File: src/rtl/song_sequencer.sv
// Note sequencer: walks the note ROM, holds each note for its ROM duration in
// beat ticks, and flags end of song on a zero-duration marker or after the last address.
module song_sequencer #(
  parameter int unsigned ADDR_W = 5,
  parameter int unsigned DUR_W  = 6
) (
  input  logic              clk,
  input  logic              reset,
  input  logic              play,
  input  logic              beat,
  input  logic              restart,
  input  logic              repeat_en,
  input  logic [DUR_W-1:0]  duration,
  output logic [ADDR_W-1:0] addr,
  output logic              new_note,
  output logic              note_active,
  output logic              song_done,
  output logic [DUR_W-1:0]  remaining
);

  typedef enum logic [1:0] {IDLE, LOAD, PLAY, DONE} state_t;

  localparam logic [ADDR_W-1:0] ADDR_LAST = '1;
  localparam logic [ADDR_W-1:0] ADDR_ONE  = ADDR_W'(1);
  localparam logic [DUR_W-1:0]  DUR_ONE   = DUR_W'(1);

  state_t state;
  logic   end_marker;
  logic   at_first;
  logic   at_last;
  logic   tick;
  logic   last_beat;

  assign end_marker = (duration == '0);
  assign at_first   = (addr == '0);
  assign at_last    = (addr == ADDR_LAST);
  assign tick       = play & beat;
  assign last_beat  = tick & (remaining == DUR_ONE);

  // Sequencer state, address, beat countdown and registered status pulses.
  always_ff @(posedge clk) begin
    if (reset) begin
      state     <= IDLE;
      addr      <= '0;
      remaining <= '0;
      new_note  <= 1'b0;
      song_done <= 1'b0;
    end else if (restart) begin
      state     <= IDLE;
      addr      <= '0;
      remaining <= '0;
      new_note  <= 1'b0;
      song_done <= 1'b0;
    end else begin
      new_note <= 1'b0;
      case (state)
        IDLE: begin
          if (play) state <= LOAD;
        end
        LOAD: begin
          if (!end_marker) begin
            remaining <= duration;
            new_note  <= 1'b1;
            state     <= PLAY;
          end else if (repeat_en && !at_first) begin
            // Loop back and fetch note 0; an empty song falls through to DONE.
            addr <= '0;
          end else begin
            state     <= DONE;
            song_done <= 1'b1;
          end
        end
        PLAY: begin
          if (last_beat) begin
            remaining <= '0;
            if (!at_last) begin
              addr  <= addr + ADDR_ONE;
              state <= LOAD;
            end else if (repeat_en) begin
              addr  <= '0;
              state <= LOAD;
            end else begin
              state     <= DONE;
              song_done <= 1'b1;
            end
          end else if (tick && (remaining > DUR_ONE)) begin
            remaining <= remaining - DUR_ONE;
          end
        end
        DONE: begin
          song_done <= 1'b1;
          remaining <= '0;
        end
        default: state <= IDLE;
      endcase
    end
  end

  // Sounding only while playing and not paused.
  assign note_active = (state == PLAY) & play;

endmodule

File: config.mk
export PLATFORM = ihp-sg13g2
export DESIGN_NAME = song_sequencer
export DESIGN_NICKNAME = d
export VERILOG_FILES = /design/src/rtl/song_sequencer.sv
export SDC_FILE = /design/constraint.sdc
export NUM_CORES = 1
export LEC_CHECK = 0
export ABC_AREA = 0
export BUFFER_PORTS_ARGS = -buffer_cell sg13g2_buf_2
export CAP_MARGIN = 10
export CORE_AREA = 20 20 83 86
export CTS_CLUSTER_SIZE = 5
export DETAILED_ROUTE_END_ITERATION = 8
export DIE_AREA = 0 0 103 106
export PLACE_DENSITY = 0.67
export SLEW_MARGIN = 20
export SYNTH_ARGS = -nofsm -noshare
export SYNTH_HDL_FRONTEND = slang
export SYNTH_SLANG_ARGS = --single-unit
File: constraint.sdc
create_clock -name clk -period 2.1 [get_ports clk]
set_input_delay 0.42 -clock clk [delete_from_list [all_inputs] [get_ports clk]]
set_output_delay 0.42 -clock clk [all_outputs]
set_load 0.02 [all_outputs]
== Yosys cells after proc, flatten, opt, wreduce, memory -nomap -nowiden ==
Cells that the tools add are included.
Word-level totals
  output and inout bits: 14
  memory bits (read-only): 0
  bits in registers: 15
  logic and storage cells: 67
  memory bits (writable): 0
  latch bits: 0
  memories kept: 0
Operators by class
  reductions and logical operators: 15
  $mul: 0
  add/subtract/negate cells: 2
  bitwise operators: 4
  equal/unequal tests: 16
  magnitude comparators: 1
  shift-type cells: 0
  mux-type cells: 24
  divide/modulo/power cells: 0
Operators by type and width (count)
  $mux W5: 5
  $mux W6: 3
  $pmux W6 S3: 1
  $ne A2 B2 Y1 const B: 8
  $mux W2: 6
  $pmux W5 S2: 1
  $ne A3 B3 Y1 const B: 3
  $eq A6 B1 Y1 const B: 1
  $gt A6 B1 Y1 const B: 1
  $logic_not A6 Y1: 1
  $mux W1: 6
  $pmux W2 S3: 1
  $reduce_and A6 Y1: 1
  $reduce_bool A3 Y1: 2
  $sub A6 B1 Y6 const B: 1
  $add A5 B1 Y5 const B: 1
  $eq A5 B5 Y1 const B: 1
  $logic_not A5 Y1: 1
  $reduce_and A5 Y1: 1
  $eq A2 B2 Y1 const B: 2
  $reduce_and A4 Y1: 1
  $and A1 B1 Y1: 3
  $pmux W1 S3: 1
  $reduce_and A3 Y1: 1
  8 further kinds: 9

== Depth between registers and ports, before layout ==
  depth after elaboration: 6
  gate-level depth with buffers: 7
  mapped depth without buffers: 5

== Worst setup path before layout ==
No wires, ideal clock.
  path type: input port to flip-flop
  start: in duration[3]
  end: reg addr[1]
  path slack: 0.925 ns
  cell stages on the path: 5
  required time: 1.981 ns
  arrival time: 1.056 ns
  path through: nor4_2 > nand4_1 > o21ai_1 > nor2b_2 > a21o_1
On the way
  word-level cells in the longest chain between the ends: 3
Ends and longest elaborated chain
  start, declared: line 13  | input logic [DUR_W-1:0] duration,
  $logic_not A6 Y1: line 34  | assign end_marker = (duration == '0);
  $ne A2 B2 Y1 (no line)
  $reduce_and A5 Y1 (no line)
  end signal, assigned: line 77  | addr <= addr + ADDR_ONE;
  end, declared: line 14  | output logic [ADDR_W-1:0] addr,
No other way between the ends.
A chain may end at the register's enable or synchronous reset.

== Worst setup path after layout ==
  start: reg state[0]
  end: out note_active
On the way
  word-level cells in the longest chain between the ends: 2
Ends and longest elaborated chain
  start, declared: line 27  | state_t state;
  start signal, assigned: line 43  | state <= IDLE;
  start signal, assigned: line 49  | state <= IDLE;
  start signal, assigned: line 58  | if (play) state <= LOAD;
  $eq A2 B2 Y1: line 100  | assign note_active = (state == PLAY) & play;
  $and A1 B1 Y1: line 100
  end, declared: line 16  | output logic note_active,
No other way between the ends.

==> results.json <==
{
  "status": "finished, final reports clean",
  "ant_nets": 0,
  "min_path_type": "register to register",
  "cts_tree": "done",
  "cap_violations": 0,
  "wl_per_cell_um": 23.41,
  "vdd_ir_drop_max_uv": 2116,
  "clock-sinks": 15,
  "nets": 178,
  "drive_above_1_share_pct": 21.21,
  "fillers": 223,
  "start_util_pct": 47.79,
  "core_area_sq_um": 3774,
  "r2r_slack_ns": 0.81,
  "numCtsBuffers": 5,
  "ys_seq_area_share_pct": 40.75,
  "power_density_nw_per_um2": 256.9,
  "grt_pass1_wl_um": 6206,
  "synth_area_sq_um": 1804,
  "yosysTopAreaCell": "dfrbpq_1",
  "ys_ff_latch": 15,
  "drt_iter0_markers": 40,
  "dpl.hpwl_um": 3103,
  "synth_top_area_share_pct": 40.75,
  "worstSetupEndpointType": "output pin",
  "critical_path_class": "register to output pin",
  "grt.total_usage_pct": 5.366,
  "post_cts_resize_count": 0,
  "crit_family": "simple AND/OR/NAND/NOR gates",
  "timing.final.ws_setup_ns": 0.6620,
  "antenna_found_initial": 0,
  "crit_chain": "buf_1 > nor2_1 > and2_1 > buf_2",
  "p_seq_share_pct": 71.2,
  "wirelength_um": 3863,
  "maxSlewHeadroom_pct": 90.94,
  "synth_cell_types": 30,
  "cpPeakStageDelay_ns": 0.23,
  "hold_violations": 0,
  "vias_per_cell": 5.855,
  "num_rows": 16,
  "drv_fanout": 0,
  "power.switching_mw": 0.09426,
  "required_ns": 1.68,
  "syn-instance-count": 119,
  "fin_setup_tns_ns": 0,
  "dr.pass1.iters": 4,
  "finalMaxSlewViolations": 0,
  "cp_max_fo": 7,
  "postCtsSetupBuffers": 0,
  "grt_pass1_vias": 1041,
  "die_w_um": 103,
  "clkSlewWorstSetupHoldPaths_ns": 0.04,
  "clockBufferDepth": 2,
  "cp.buffers_inverters": 2,
  "skew_ns": 0.008236,
  "power_frac_comb_pct": 8.7,
  "post-place-ws_ns": 0.6832,
  "grt_start_max_net_pins": 9,
  "synthesis.area_per_instance_sq_um": 15.16,
  "cts_hold_buf": 0,
  "antenna_cells": 0,
  "cp.arrival_ns": 1.02,
  "grt_overflow": 0,
  "die_area_sq_um": 10920,
  "area_delta_synth_final_pct": 19.62,
  "insertion_delay_ns": 0.19,
  "drcViolationCount": 0,
  "rsz0062_at_grt": "no",
  "port_buffers": 25,
  "ys_warn_count": 1,
  "clockPowerShare_pct": 20.1,
  "finalCriticalPeriod_ns": 1.438,
  "setup_violations": 0,
  "power_leakage_nw": 107.9,
  "period_share_pct": 68.48,
  "taps": 0,
  "gp_congestion": 0.4896,
  "root_buffer": "buf_2",
  "slowest_stage": "dfrbpq_1",
  "h-tree-depth": 2,
  "swShare_pct": 17.01,
  "p_int_mw": 0.4599,
  "fp.dieH_um": 106,
  "synthTopCellsByArea": "dfrbpq_1 41%, o21ai_1 6.0%, a21oi_1 4.5%, a21o_1 4.2%, nand3_1 4.0%",
  "setup.worst_path.start_class": "register",
  "worst_pin_slew_ns": 0.2272,
  "max_freq_mhz": 695.4,
  "pin_count": 26,
  "vias": 966
}
## final timing paths
check / from / to / cells after the start
worst max-delay path: state[0]$_SDFFE_PP0P_ / note_active / 4
worst min-delay path: song_done$_SDFFE_PP0P_ / song_done$_SDFFE_PP0P_ / 2
worst max register to register: remaining[1]$_SDFFE_PP0P_ / remaining[5]$_SDFFE_PP0P_ / 6
worst min register to register: song_done$_SDFFE_PP0P_ / song_done$_SDFFE_PP0P_ / 2
## flip-flops by register name, summed over array words and instances, names as in the netlist
name / flops
addr: 5
new_note: 1
remaining: 6
song_done: 1
state: 2
## power by group through the flow
stage	combinational, mW	clock [mW]	sequential, mW
finish	0.0484	0.111	0.395
global route	0.0539	0.129	0.394
CTS	0.0475	0.118	0.394
detailed placement	0.0473	0	0.400
global placement	0.0462	0	0.400
floorplan	0.0311	0	0.400
## layout make-up
| type | count | area, sq um | area share [%] |
|---|---|---|---|
| multi-input combinational | 96 | 981.6 | 45.50 |
| clock buffer | 5 | 45.36 | 2.103 |
| inverter | 3 | 18.14 | 0.8410 |
| sequential | 15 | 734.8 | 34.06 |
| tie | 15 | 108.9 | 5.046 |
| timing repair buffer | 30 | 263.1 | 12.20 |
| clock inverter | 1 | 5.443 | 0.2523 |
## synth_stat cells
cell,count
nand4_1,2
inv_2,1
nor2b_2,1
nand2_1,3
nand2b_1,5
nor2b_1,6
a21oi_1,9
a221oi_1,3
a21o_1,6
or3_1,1
tiehi,1
and2_1,5
and3_1,2
or2_2,1
dfrbpq_1,15
nor4_2,2
or4_1,1
o21ai_1,12
inv_1,2
a22oi_1,1
or2_1,5
buf_2,1
nor2_1,8
nor3_1,8
mux2_1,2
nand3_1,8
nand3b_1,3
buf_4,2
buf_8,1
xor2_1,2
## kinds of logic after synthesis
logic type | Yosys count | share of synthesized area (%)
xor gates and xnor gates | 2 | 1.610
AOI/OAI and AO/OA | 31 | 17.81
muxes | 2 | 2.012
DFF | 15 | 40.75
and+or+nand+nor | 61 | 33.00
buffers and inverters | 7 | 4.427
other | 1 | 0.4024
## layer usage
metal | routed length, um | up-vias | GRT usage, %
Metal3 | 1720 | 16 | 8.525
Metal2 | 2069 | 436 | 13.66
Metal5 | 0 | - | 0
Metal4 | 72 | 0 | 0.04598
Metal1 | - | 514 | -
## cell usage in the layout (no fill, tap or decap)
cell type,n
buf_2,30
dfrbpq_1,15
tiehi,15
o21ai_1,12
a21oi_1,9
nor2_1,8
nand3_1,8
nor3_1,8
nor2b_1,6
a21o_1,6
and2_1,5
or2_1,5
nand2b_1,5
buf_1,5
inv_1,3
a221oi_1,3
nand3b_1,3
nand2_1,3
nor4_2,2
and3_1,2
nand4_1,2
xor2_1,2
mux2_1,2
inv_2,1
or2_2,1
or4_1,1
nor2b_2,1
or3_1,1
a22oi_1,1
## worst reg2reg max path, stage delays in order (launching register included)
cell and delay [ns]:
dfrbpq_1 0.24, nor4_2 0.24, a21oi_1 0.12, o21ai_1 0.17
buf_1 0.20, a221oi_1 0.07, nor3_1 0.12
## stage by stage
step | area, sq um | hold WS, ns | utilization (%) | power [mW] | std cells
global placement | 2107 | 0.2761 | 55.82 | 0.4460 | 159
floorplan | 1905 | 0.3222 | - | 0.4311 | 133
finish | 2157 | 0.2933 | 57.16 | 0.5543 | 165
global route | 2157 | 0.3404 | 57.16 | 0.5772 | 165
detailed placement | 2107 | 0.2909 | 55.82 | 0.4472 | 159
CTS | 2157 | 0.3032 | 57.16 | 0.5593 | 165
(Power assumes the default switching activity.)
